### src/rtl/imem_fetch_ctrl_if.sv
// Fetch-controller bus: ROM port, redirect request, and decode-side handshake.
// master = fetch controller, slave = ROM/decode environment.
interface imem_fetch_ctrl_if #(
    parameter int INSTR_WIDTH = 32
);
    logic                   cs_rom;
    logic [INSTR_WIDTH-1:0] pc_addr;
    logic [INSTR_WIDTH-1:0] i_in;
    logic                   redirect_valid;
    logic [INSTR_WIDTH-1:0] redirect_pc;
    logic                   inst_valid;
    logic                   inst_ready;
    logic [INSTR_WIDTH-1:0] inst_data;
    logic [INSTR_WIDTH-1:0] inst_pc;
    logic                   fault;

    modport master (
        output cs_rom, pc_addr, inst_valid, inst_data, inst_pc, fault,
        input  i_in, redirect_valid, redirect_pc, inst_ready
    );

    modport slave (
        input  cs_rom, pc_addr, inst_valid, inst_data, inst_pc, fault,
        output i_in, redirect_valid, redirect_pc, inst_ready
    );
endinterface

### src/rtl/imem_fetch_ctrl.sv
// Instruction-fetch sequencer: owns fetch PC, issues ROM reads into a 2-entry
// prefetch buffer drained by decode; handles redirect/flush and sticky faults.
module imem_fetch_ctrl #(
    parameter int                     INSTR_WIDTH = 32,
    parameter int                     ROM_DEPTH   = 256,
    parameter logic [INSTR_WIDTH-1:0] RESET_PC    = '0
) (
    input  logic              clk,
    input  logic              rst,
    imem_fetch_ctrl_if.master bus
);
    localparam logic [INSTR_WIDTH-1:0] LAST_PC = INSTR_WIDTH'(ROM_DEPTH - 4);

    typedef enum logic [1:0] {IDLE, FETCH, FAULT} state_t;

    typedef struct packed {
        logic [INSTR_WIDTH-1:0] word;
        logic [INSTR_WIDTH-1:0] pc;
    } entry_t;

    state_t                 state_q, state_d;
    logic [INSTR_WIDTH-1:0] fetch_pc_q, fetch_pc_d;
    logic [1:0]             count_q, count_d;
    entry_t                 ent_q [2];
    entry_t                 ent_d [2];

    logic pop, redir, issue, flush, wr_idx;

    assign pop   = (count_q != 2'd0) & bus.inst_ready;
    assign redir = bus.redirect_valid & (state_q != FAULT);

    always_ff @(posedge clk or posedge rst) begin
        if (rst) begin
            state_q    <= IDLE;
            fetch_pc_q <= RESET_PC;
            count_q    <= 2'd0;
            ent_q[0]   <= '0;
            ent_q[1]   <= '0;
        end else begin
            state_q    <= state_d;
            fetch_pc_q <= fetch_pc_d;
            count_q    <= count_d;
            ent_q[0]   <= ent_d[0];
            ent_q[1]   <= ent_d[1];
        end
    end

    // Redirect outranks everything; a misaligned target faults and leaves fetch_pc alone.
    always_comb begin
        state_d    = state_q;
        fetch_pc_d = fetch_pc_q;
        issue      = 1'b0;
        flush      = 1'b0;
        if (redir) begin
            flush = 1'b1;
            if (bus.redirect_pc[1:0] != 2'b00) begin
                state_d = FAULT;
            end else begin
                state_d    = FETCH;
                fetch_pc_d = bus.redirect_pc;
            end
        end else begin
            unique case (state_q)
                IDLE:  state_d = FETCH;
                FETCH: begin
                    if (count_q != 2'd2 || pop) begin
                        // Range check precedes issue so a wrapped PC never reaches the ROM.
                        if (fetch_pc_q > LAST_PC) begin
                            state_d = FAULT;
                        end else begin
                            issue      = 1'b1;
                            fetch_pc_d = fetch_pc_q + INSTR_WIDTH'(4);
                        end
                    end
                end
                default: state_d = state_q;
            endcase
        end
    end

    // Head is always slot 0; a pop shifts slot 1 down before the new word lands.
    always_comb begin
        ent_d[0] = ent_q[0];
        ent_d[1] = ent_q[1];
        count_d  = count_q;
        wr_idx   = 1'b0;
        if (flush) begin
            count_d = 2'd0;
        end else begin
            if (pop) begin
                ent_d[0] = ent_q[1];
                count_d  = count_q - 2'd1;
            end
            if (issue) begin
                wr_idx        = count_d[0];
                ent_d[wr_idx] = '{word: bus.i_in, pc: fetch_pc_q};
                count_d       = count_d + 2'd1;
            end
        end
    end

    assign bus.cs_rom     = issue;
    assign bus.pc_addr    = fetch_pc_q;
    assign bus.inst_valid = (count_q != 2'd0);
    assign bus.inst_data  = (count_q != 2'd0) ? ent_q[0].word : '0;
    assign bus.inst_pc    = (count_q != 2'd0) ? ent_q[0].pc   : '0;
    assign bus.fault      = (state_q == FAULT);
endmodule

### src/flat_wrapper.sv
// flat-port wrapper written by rule: the top's interface ports become plain ports
module imem_fetch_ctrl_flat 
#(
    parameter int                     INSTR_WIDTH = 32,
    parameter int                     ROM_DEPTH   = 256,
    parameter logic [INSTR_WIDTH-1:0] RESET_PC    = '0
)
  (clk, rst, bus_cs_rom, bus_pc_addr, bus_inst_valid, bus_inst_data, bus_inst_pc, bus_fault, bus_i_in, bus_redirect_valid, bus_redirect_pc, bus_inst_ready);
  imem_fetch_ctrl_if #(.INSTR_WIDTH(INSTR_WIDTH)) bus_i ();
  input  logic clk;
  input  logic rst;
  output wire logic [$bits(bus_i.cs_rom)-1:0] bus_cs_rom;
  output wire logic [$bits(bus_i.pc_addr)-1:0] bus_pc_addr;
  output wire logic [$bits(bus_i.inst_valid)-1:0] bus_inst_valid;
  output wire logic [$bits(bus_i.inst_data)-1:0] bus_inst_data;
  output wire logic [$bits(bus_i.inst_pc)-1:0] bus_inst_pc;
  output wire logic [$bits(bus_i.fault)-1:0] bus_fault;
  input wire logic [$bits(bus_i.i_in)-1:0] bus_i_in;
  input wire logic [$bits(bus_i.redirect_valid)-1:0] bus_redirect_valid;
  input wire logic [$bits(bus_i.redirect_pc)-1:0] bus_redirect_pc;
  input wire logic [$bits(bus_i.inst_ready)-1:0] bus_inst_ready;
  assign bus_cs_rom = bus_i.cs_rom;
  assign bus_pc_addr = bus_i.pc_addr;
  assign bus_inst_valid = bus_i.inst_valid;
  assign bus_inst_data = bus_i.inst_data;
  assign bus_inst_pc = bus_i.inst_pc;
  assign bus_fault = bus_i.fault;
  assign bus_i.i_in = bus_i_in;
  assign bus_i.redirect_valid = bus_redirect_valid;
  assign bus_i.redirect_pc = bus_redirect_pc;
  assign bus_i.inst_ready = bus_inst_ready;
  imem_fetch_ctrl #(.INSTR_WIDTH(INSTR_WIDTH), .ROM_DEPTH(ROM_DEPTH), .RESET_PC(RESET_PC)) u_core (.clk(clk), .rst(rst), .bus(bus_i));
endmodule
### config.mk
export PLATFORM = asap7
export DESIGN_NAME = imem_fetch_ctrl_flat
export DESIGN_NICKNAME = d
export VERILOG_FILES = /design/src/rtl/imem_fetch_ctrl_if.sv /design/src/rtl/imem_fetch_ctrl.sv /design/src/flat_wrapper.sv
export SDC_FILE = /design/constraint.sdc
export NUM_CORES = 1
export LEC_CHECK = 0
export BUFFER_PORTS_ARGS = -buffer_cell BUFx4_ASAP7_75t_R
export CAP_MARGIN = 10
export CORE_MARGIN = 1
export CORE_UTILIZATION = 45
export CORNER = TC
export CTS_BUF_LIST = BUFx2_ASAP7_75t_R BUFx4_ASAP7_75t_R BUFx8_ASAP7_75t_R
export DETAILED_ROUTE_END_ITERATION = 6
export HOLD_SLACK_MARGIN = 8.0
export PLACE_DENSITY = 0.79
export SETUP_SLACK_MARGIN = 50.0
export SYNTH_ARGS = -nofsm -noshare
export SYNTH_HDL_FRONTEND = slang
export SYNTH_SLANG_ARGS = --single-unit
### constraint.sdc
# times in ps, capacitances in fF
create_clock -name clk -period 600 [get_ports clk]
set_input_delay 60 -clock clk [delete_from_list [all_inputs] [get_ports clk]]
set_output_delay 60 -clock clk [all_outputs]
set_load 0.5 [all_outputs]
==> results.json, run 1 <==
{
  "run_status": "completed",
  "synth-adder-area-share_pct": 0,
  "worst_pin_slew_ps": 291.2,
  "m3_length_mm": 1.339,
  "portBuffers": 166,
  "yosys.area_share.simple_pct": 15.21,
  "crit_path_max_incr_delay_ps": 103,
  "synth_comb_area_leader": "compound AO/OA/AOI/OAI gates",
  "crit_type": "reg -> reg",
  "wl_m2_mm": 1.027,
  "share_comb_of_total_power_pct": 17.7,
  "powerDensity_nw_per_um2": 4674,
  "max_freq_mhz": 2328,
  "dp_slack_ps": 186.3,
  "post_synth.cell_area_avg_um2": 0.1598,
  "cpMaxStageDelayCell": "AO21x1",
  "yosysUniqueCellTypes": 38,
  "switching_share_pct": 30.79,
  "multiInputGateArea_um2": 54.30,
  "seqCellArea_um2": 62.17,
  "synth-xor-area-share_pct": 0,
  "synth_ff_type": "DFFASRHQNx1",
  "pwr-share-seq_pct": 48.6,
  "nNetsFinal": 1199,
  "synthToLayoutAreaGrowth_pct": 24.85,
  "period_share_pct": 71.60,
  "drc_errors": 0,
  "gp_congestion": 0.5539,
  "worst_slack_ps": 170.4,
  "yosys.area.top_type_share_pct": 49.25,
  "path_clk_slew_ps": 21,
  "grt_util_all_layers_pct": 9.791,
  "setup_viol": 0,
  "cts_root_buf": "BUFx4",
  "vias": 9155,
  "fp.coreArea_um2": 274.8,
  "grt_pass1_wl_mm": 4.424,
  "syn_area_um2": 126.2,
  "cts_hold_buf": 39,
  "leakagePower_nw": 128.9,
  "clock-sinks": 164,
  "drt_iter0_markers": 219,
  "setup_tns_ps": 0,
  "yosys-top-cells-area": "DFFASRHQNx1 (49%), AOI221x1 (6.6%), OA21x2 (6.6%)",
  "synth_most_common_cell": "DFFASRHQNx1",
  "hold_class": "in -> async",
  "die_w_um": 18.75,
  "yosys_warnings": 1,
  "final_layout_size_suffix_gt1_share_pct": 36.19,
  "hold_viol": 0,
  "slew_headroom_pct": 8.992,
  "grt_setup_unrepaired": "no",
  "ys_ff_latch": 164,
  "worstSetupEndpointType": "register",
  "synth_top_area_cell": "DFFASRHQNx1",
  "globalRouteOverflowTotal": 0,
  "cts_tree": "built",
  "antenna-diode-count": 0,
  "cp-start-kind": "register",
  "rows": 61,
  "required_ps": 654,
  "drt_wl_total_mm": 2.794,
  "yosysSeqAreaShare_pct": 49.25,
  "clkPwrFrac_pct": 33.7,
  "hpwl_mm": 1.898,
  "h-tree-depth": 4,
  "viasPerCell": 7.231,
  "final_util_pct": 57.34,
  "initial_utilization_pct": 45.93,
  "cp.arrival_ps": 484,
  "ant_nets": 0,
  "p_switching_mw": 0.2268,
  "dieArea_um2": 351.5,
  "finalMaxSlewViolations": 0,
  "firstDrtPassIters": 4,
  "clk_path_buf_depth": 2,
  "ys_top_cells_by_count": "DFFASRHQNx1 (164), OA21x2 (82), AO21x1 (79), INVx1 (79), NOR2x1 (75)",
  "grt_max_degree": 89,
  "postCtsSetupBuffers": 0,
  "clock-skew-final_ps": 7.810,
  "cp_cell_sequence": "INVx1, OA21x2, BUFx3, NOR2x1, AO21x1, OAI22x1",
  "cts_buffers": 17,
  "postSynthCellCount": 790,
  "die_h_um": 18.75,
  "ioPinCount": 167,
  "wl_per_cell_um": 2.207,
  "period_minus_slack_ps": 429.6,
  "post_cts_resized": 0,
  "clock_latency_ps": 83,
  "grt_pass1_vias": 8590,
  "n_fill_cell": 1362,
  "cp_max_fo": 27,
  "async_reset_ff_share_pct": 100.0,
  "power.internal_mw": 0.5097,
  "max-vdd-ir-drop_uv": 2279,
  "ff2ff_path_depth": 6,
  "maxCapViolCount": 0,
  "m4_length_um": 330,
  "synth_compound_area_share_pct": 27.79
}
## layout make-up
class	count	area share, %
Inverter	79	2.221
Multi-Input combinational cell	481	34.46
Clock inverter	14	1.425
Sequential cell	164	39.45
Tap cell	122	2.258
Timing Repair Buffer	224	13.68
Clock buffer	18	1.952
Tie cell	164	4.552
## stage by stage
step	std cells	power (mW)	hold slack [ps]	cell area, um^2
final	1266	0.7366	10.25	157.6
after CTS	1262	0.7371	8.629	157.3
after global placement	1191	0.4870	59.28	149.1
after detailed placement	1191	0.4899	58.96	149.1
after global routing	1266	0.7579	8.855	157.6
after floorplan	953	0.4625	56.20	133.3
## layer usage
layer,share of wire [%],up-vias,global-route usage (%)
M7,0,-,0
M3,48,692,18.97
M1,-,3292,-
M5,3.5,0,2.808
M2,37,5071,23.52
M4,12,100,3.082
M6,0,0,0
## cell families (layout without fill, tap and decap cells)
group | count (synthesis) | after routing
AOI/OAI and AO/OA | 285 | 285
DFF | 164 | 164
buffers and inverters | 144 | 335
and+or+nand+nor | 196 | 196
other | 1 | 164
## state kept, by name (all words and copies together), names as in the netlist
signal              count
u_core.bus.pc_addr     32
u_core.count_q          2
u_core.ent_q          128
u_core.state_q          2
## power groups by stage
stage,clock (mW),combinational [mW],sequential (mW)
6_report,0.248,0.130,0.358
5_1_grt,0.260,0.137,0.361
4_1_cts,0.249,0.129,0.358
3_5_place_dp,0,0.124,0.366
3_3_place_gp,0,0.122,0.365
2_1_floorplan,0,0.102,0.360
## worst max-delay path, delay by kind of cell (launching register included)
| family | cells | cell delay [ps] |
|---|---|---|
| AND/OR/NAND/NOR | 1 | 28 |
| AO/OA/AOI/OAI | 3 | 192 |
| flip-flops | 1 | 81 |
| buffers and inverters | 2 | 85 |
## path summary, 6_finish.rpt
path                                      from                      to  slack (ps)
max in group asynchronous                  rst       u_core.ent_q[123]         375
setup / recovery             u_core.state_q[0]        u_core.ent_q[93]         170
hold / removal                             rst        u_core.ent_q[79]          10
min in group clk           bus_redirect_pc[31]  u_core.bus.pc_addr[31]          11
hold reg to reg               u_core.ent_q[28]        u_core.ent_q[92]          56
setup reg to reg             u_core.state_q[0]        u_core.ent_q[93]         170
## placed cells by master (no fill, tap or decap), types with 4 or more instances in the layout
cell / netlist / final
AND2x2: 19 / 19
AND3x1: 18 / 18
AND4x1: 12 / 12
AND5x1: 6 / 6
AO21x1: 79 / 78
AO21x2: 10 / 11
AO22x2: 5 / 5
AOI211x1: 4 / 4
AOI21x1: 9 / 9
AOI221x1: 41 / 41
AOI22x1: 5 / 5
BUFx2: 40 / 43
BUFx3: 8 / 13
BUFx4: 0 / 167
BUFx8: 0 / 17
DFFASRHQNx1: 164 / 164
INVx1: 79 / 78
INVx5: 0 / 4
NAND2x1: 11 / 11
NOR2x1: 75 / 75
NOR2x2: 20 / 20
OA211x2: 4 / 4
OA21x2: 82 / 82
OAI22x1: 32 / 32
OR2x2: 8 / 8
OR3x1: 8 / 8
OR4x1: 12 / 12
TIEHIx1: 1 / 164
No activity file was read; power rests on OpenSTA's default activity.
==> run 2: changes to the inputs <==
--- a/config.mk
+++ b/config.mk
@@ -13,7 +13,7 @@
 export CTS_BUF_LIST = BUFx2_ASAP7_75t_R BUFx4_ASAP7_75t_R BUFx8_ASAP7_75t_R
 export DETAILED_ROUTE_END_ITERATION = 6
 export HOLD_SLACK_MARGIN = 8.0
-export PLACE_DENSITY = 0.79
+export PLACE_DENSITY = 0.81
 export SETUP_SLACK_MARGIN = 50.0
 export SYNTH_ARGS = -nofsm -noshare
 export SYNTH_HDL_FRONTEND = slang
==> constraint.sdc (replaced) <==
# times in ps, capacitances in fF
create_clock -name clk -period 340 [get_ports clk]
set_input_delay 34 -clock clk [delete_from_list [all_inputs] [get_ports clk]]
set_output_delay 34 -clock clk [all_outputs]
set_load 0.5 [all_outputs]
==> run 2 against run 1 <==
Against the previous run: the flow now finishes with violations (negative setup slack); global-route usage grew 1.7 points; sequential power rose by 84%; die area unchanged; setup slack worse by 170 ps.
==> results.json, run 2 (same netlist as run 1, synthesis figures left out) <==
{
  "vias": 10200,
  "grt_pass1_vias": 9775,
  "cts_buffers": 17,
  "clock-skew-final_ps": 6.282,
  "hpwl_mm": 1.981,
  "max_freq_mhz": 2932,
  "ant_nets": 0,
  "grt_max_degree": 60,
  "wl_m2_mm": 1.055,
  "run_status": "finished, violations left",
  "path_clk_slew_ps": 21,
  "period_share_pct": 100.3,
  "ff2ff_path_depth": 10,
  "m4_length_um": 404,
  "final_layout_size_suffix_gt1_share_pct": 50.83,
  "finalMaxSlewViolations": 0,
  "required_ps": 306,
  "dieArea_um2": 351.5,
  "powerDensity_nw_per_um2": 7237,
  "grt_pass1_wl_mm": 5.116,
  "clk_path_buf_depth": 2,
  "hold_class": "in -> reg",
  "maxCapViolCount": 0,
  "initial_utilization_pct": 45.93,
  "grt_setup_unrepaired": "yes",
  "cp.arrival_ps": 307,
  "viasPerCell": 7.044,
  "worst_slack_ps": -1.027,
  "rows": 61,
  "period_minus_slack_ps": 341.0,
  "firstDrtPassIters": 4,
  "cp_max_fo": 2,
  "portBuffers": 166,
  "drt_iter0_markers": 243,
  "ioPinCount": 167,
  "worstSetupEndpointType": "output port",
  "drt_wl_total_mm": 3.268,
  "cp-startpoint": "u_core.bus.pc_addr[22]",
  "violations": "negative setup slack",
  "slew_headroom_pct": 52.46,
  "final_cell_mix": "DFFASRHQNx1 (164), TIEHIx1 (164), BUFx2 (114)",
  "globalRouteOverflowTotal": 0,
  "nNetsFinal": 1381,
  "largest_register_ffs": 128,
  "cts_tree": "built",
  "hold_viol": 0,
  "clock-sinks": 164,
  "timing.rr.start": "u_core.bus.pc_addr[2]",
  "gp_congestion": 0.5543,
  "antenna-diode-count": 0,
  "setup_viol": 1,
  "crit_type": "reg -> out",
  "cp-start-kind": "register",
  "cts_root_buf": "BUFx4",
  "grt_util_all_layers_pct": 11.48,
  "reg2reg_slack_ps": 0.06,
  "die_w_um": 18.75,
  "fp.coreArea_um2": 274.8,
  "cp-endpoint": "bus_cs_rom",
  "final_util_pct": 67.86,
  "reg2reg_to": "u_core.ent_q[32]",
  "h-tree-depth": 4,
  "n_fill_cell": 1162,
  "leakagePower_nw": 193.6,
  "whs_ps": 12.51,
  "drc_errors": 0,
  "routed.top_layer": "M5",
  "die_h_um": 18.75,
  "wl_per_cell_um": 2.257,
  "max-vdd-ir-drop_uv": 5224,
  "largest-register": "u_core.ent_q",
  "clock_latency_ps": 82,
  "worst_pin_slew_ps": 152.1,
  "synthToLayoutAreaGrowth_pct": 47.74,
  "m3_length_mm": 1.724
}
==> run 2: cell count changes in the layout (fill, tap and decap cells not counted), sizes merged <==
cell / previous run / this run
BUF: 242 / 421
AND2: 20 / 23
CKINVDC: 4 / 5
INV: 89 / 88
==> run 2: final cells by class <==
type	count	area [um^2]	share of cell area, %
Clock inverter	14	2.479	1.329
Multi-Input combinational cell	484	59.59	31.95
Clock buffer	18	3.076	1.650
Tap cell	122	3.558	1.908
Inverter	79	3.514	1.884
Sequential cell	164	62.17	33.34
Timing Repair Buffer	403	44.92	24.09
Tie cell	164	7.173	3.847
==> run 2: worst max-delay path, stage by stage, from the launching register on <==
cell and delay [ps]:
DFFASRHQNx1 64, AND4x1 34, AND5x1 44, AND4x1 35, AND3x1 29, BUFx4f 19
==> run 2: metrics by stage <==
step / area (um^2) / worst slack (ps) / TNS (ps) / std cells / total power, mW
2_1_floorplan: 134.1 / 17.84 / 0 / 953 / 0.8141
3_3_place_gp: 153.6 / 6.695 / 0 / 1234 / 0.8597
3_5_place_dp: 153.6 / 3.102 / 0 / 1234 / 0.8651
4_1_cts: 183.8 / -2.705 / -2.705 / 1433 / 1.340
5_1_grt: 186.5 / -12.98 / -28.74 / 1448 / 1.388
6_report: 186.5 / -1.027 / -1.027 / 1448 / 1.350
==> run 2: power breakdown <==
| part | leakage (nW) | internal [mW] | total (mW) | switching [mW] |
|---|---|---|---|---|
| registers | 28.6 | 0.561 | 0.659 | 0.0978 |
| clock network | 5.95 | 0.199 | 0.439 | 0.240 |
| logic | 159 | 0.153 | 0.252 | 0.0983 |
| total | 194 | 0.913 | 1.35 | 0.436 |
==> run 2: worst min path at each step <==
stage	cells after the start	endpoint	startpoint
floorplan	1	u_core.bus.pc_addr[12]	bus_redirect_pc[12]
global placement	1	u_core.ent_q[31]	u_core.ent_q[31]
detailed placement	1	u_core.ent_q[92]	u_core.ent_q[28]
CTS	3	u_core.bus.pc_addr[4]	bus_redirect_pc[4]
global route	4	u_core.bus.pc_addr[28]	bus_redirect_pc[28]
finish	4	u_core.bus.pc_addr[25]	bus_redirect_pc[25]
==> run 2: routing by layer <==
layer	up-vias	global-route usage, %
M7	-	0
M6	0	0
M5	0	2.433
M4	105	3.655
M3	813	24.68
M2	5624	25.29
M1	3658	-
==> run 2: what timing repair did <==
item | in CTS | in global routing
pin swaps | 13 | 11
hold buffers | 108 | 6
setup buffers | 37 | 9
gates resized for setup | 258 | 40
setup endpoints to repair | 216 | 218
hold endpoints to repair | 147 | 6
gates cloned | 22 | 0
==> run 3: changes to the inputs <==
--- a/config.mk
+++ b/config.mk
@@ -13,7 +13,7 @@
 export CTS_BUF_LIST = BUFx2_ASAP7_75t_R BUFx4_ASAP7_75t_R BUFx8_ASAP7_75t_R
 export DETAILED_ROUTE_END_ITERATION = 6
 export HOLD_SLACK_MARGIN = 8.0
-export PLACE_DENSITY = 0.81
+export PLACE_DENSITY = 0.68
 export SETUP_SLACK_MARGIN = 50.0
 export SYNTH_ARGS = -nofsm -noshare
 export SYNTH_HDL_FRONTEND = slang
==> run 3 against run 2 <==
Against the previous run: critical endpoint unchanged; combinational power about the same; the flow still finishes with violations (negative setup slack); setup slack got worse by 1.3 ps; global-route usage fell by 1.0 points; first-iteration DRC count grew 25%; routed wire length is 1.7% lower; via count increased by 0.15%; non-clock buffer count decreased by 10; count of clock-buffer cells in the layout up 1; sequential power hardly changed; hold slack worse by 0.32 ps; clock skew grew 0.64 ps; sequential share of layout area about the same.
==> results.json, run 3 (same netlist as run 1, synthesis figures left out) <==
{
  "grt_pass1_wl_mm": 4.726,
  "h-tree-depth": 4,
  "largest_register_ffs": 128,
  "cp.arrival_ps": 308,
  "setup_viol": 1,
  "drt_iter0_markers": 303,
  "dieArea_um2": 351.5,
  "finalMaxSlewViolations": 0,
  "clock_latency_ps": 83,
  "max_freq_mhz": 2921,
  "cts_root_buf": "BUFx4",
  "cp_max_fo": 2,
  "final_cell_mix": "DFFASRHQNx1 (164), TIEHIx1 (164), BUFx2 (110)",
  "ioPinCount": 167,
  "globalRouteOverflowTotal": 0,
  "wl_per_cell_um": 2.238,
  "clk_path_buf_depth": 2,
  "hold_class": "in -> reg",
  "hold_viol": 0,
  "n_fill_cell": 1357,
  "cts_buffers": 17,
  "worst_slack_ps": -2.369,
  "fp.coreArea_um2": 274.8,
  "grt_setup_unrepaired": "yes",
  "leakagePower_nw": 197.4,
  "final_layout_size_suffix_gt1_share_pct": 50.34,
  "whs_ps": 12.19,
  "nNetsFinal": 1368,
  "worstSetupEndpointType": "output port",
  "die_w_um": 18.75,
  "largest-register": "u_core.ent_q",
  "setup_tns_ps": -2.369,
  "powerDensity_nw_per_um2": 7203,
  "run_status": "finished, violations left",
  "firstDrtPassIters": 4,
  "ant_nets": 0,
  "clock-skew-final_ps": 6.918,
  "period_share_pct": 100.7,
  "vias": 10220,
  "grt_max_degree": 68,
  "grt_util_all_layers_pct": 10.43,
  "hpwl_mm": 1.900,
  "cp-start-kind": "register",
  "cts_tree": "built",
  "viasPerCell": 7.118,
  "violations": "negative setup slack",
  "crit_type": "reg -> out",
  "grt_pass1_vias": 9264,
  "portBuffers": 166,
  "max-vdd-ir-drop_uv": 4125,
  "gp_congestion": 0.5373,
  "drc_errors": 0,
  "initial_utilization_pct": 45.93,
  "drt_wl_total_mm": 3.212,
  "die_h_um": 18.75,
  "maxCapViolCount": 0,
  "path_clk_slew_ps": 22,
  "rows": 61,
  "required_ps": 306,
  "slew_headroom_pct": 44.40,
  "clock-sinks": 164,
  "worst_pin_slew_ps": 177.9,
  "synthToLayoutAreaGrowth_pct": 47.68,
  "period_minus_slack_ps": 342.4,
  "antenna-diode-count": 0
}
[run 3: worst max-delay path, stage by stage (launching register included)]
cell and delay (ps):
DFFASRHQNx1 63, AND4x1 35, AND5x2 45, AND4x1 36, AND3x1 29, BUFx4f 19
[run 3: repair_timing]
| action | 4_1_cts | 5_1_grt |
|---|---|---|
| setup buffers | 13 | 23 |
| pin swaps | 46 | 66 |
| endpoints found under the setup margin | 216 | 215 |
| endpoints found under the hold margin | 123 | 0 |
| hold buffers | 110 | 0 |
| gates cloned | 7 | 22 |
| resized for setup | 148 | 158 |
[run 3: through the flow]
step / setup slack (ps) / cells / total power, mW / util, % / area, um^2
floorplan: 17.84 / 953 / 0.8141 / - / 134.1
CTS: -3.087 / 1390 / 1.329 / 63.56 / 174.7
global placement: 17.57 / 1228 / 0.8622 / 56.00 / 153.9
detailed placement: 15.08 / 1228 / 0.8653 / 56.00 / 153.9
global route: -14.29 / 1435 / 1.379 / 67.83 / 186.4
finish: -2.369 / 1435 / 1.343 / 67.83 / 186.4
[run 3: power breakdown]
part / internal, mW / switching [mW] / total [mW]
clock: 0.203 / 0.231 / 0.434
combinational: 0.155 / 0.0954 / 0.251
sequential: 0.561 / 0.0969 / 0.658
total: 0.920 / 0.423 / 1.34
[run 3: area by class of cell]
type,count,area [um^2],share of cell area (%)
tap,122,3.558,1.908
inverter,79,3.528,1.893
multi-input combinational,481,59.05,31.68
clock inverter,13,1.618,0.8682
sequential,164,62.17,33.35
tie,164,7.173,3.848
timing repair buffer,393,46.06,24.71
clock buffer,19,3.251,1.744
[run 3: per-layer routing]
metal,track usage [%],routed length [um]
M2,24.66,1130
M3,21.33,1632
M4,2.969,359
M5,2.223,90
M6,0,0
M7,0,0
[run 3: worst paths after layout]
kind	startpoint	to	slack, ps	cells after the start
setup / recovery	u_core.bus.pc_addr[24]	bus_cs_rom	-2	5
hold / removal	bus_redirect_pc[23]	u_core.bus.pc_addr[23]	12	5
setup reg to reg	u_core.bus.pc_addr[5]	u_core.ent_q[36]	6	8
hold reg to reg	u_core.ent_q[28]	u_core.ent_q[92]	56	1
max in group asynchronous	rst	u_core.bus.pc_addr[16]	194	6
min in group asynchronous	rst	u_core.ent_q[126]	22	5
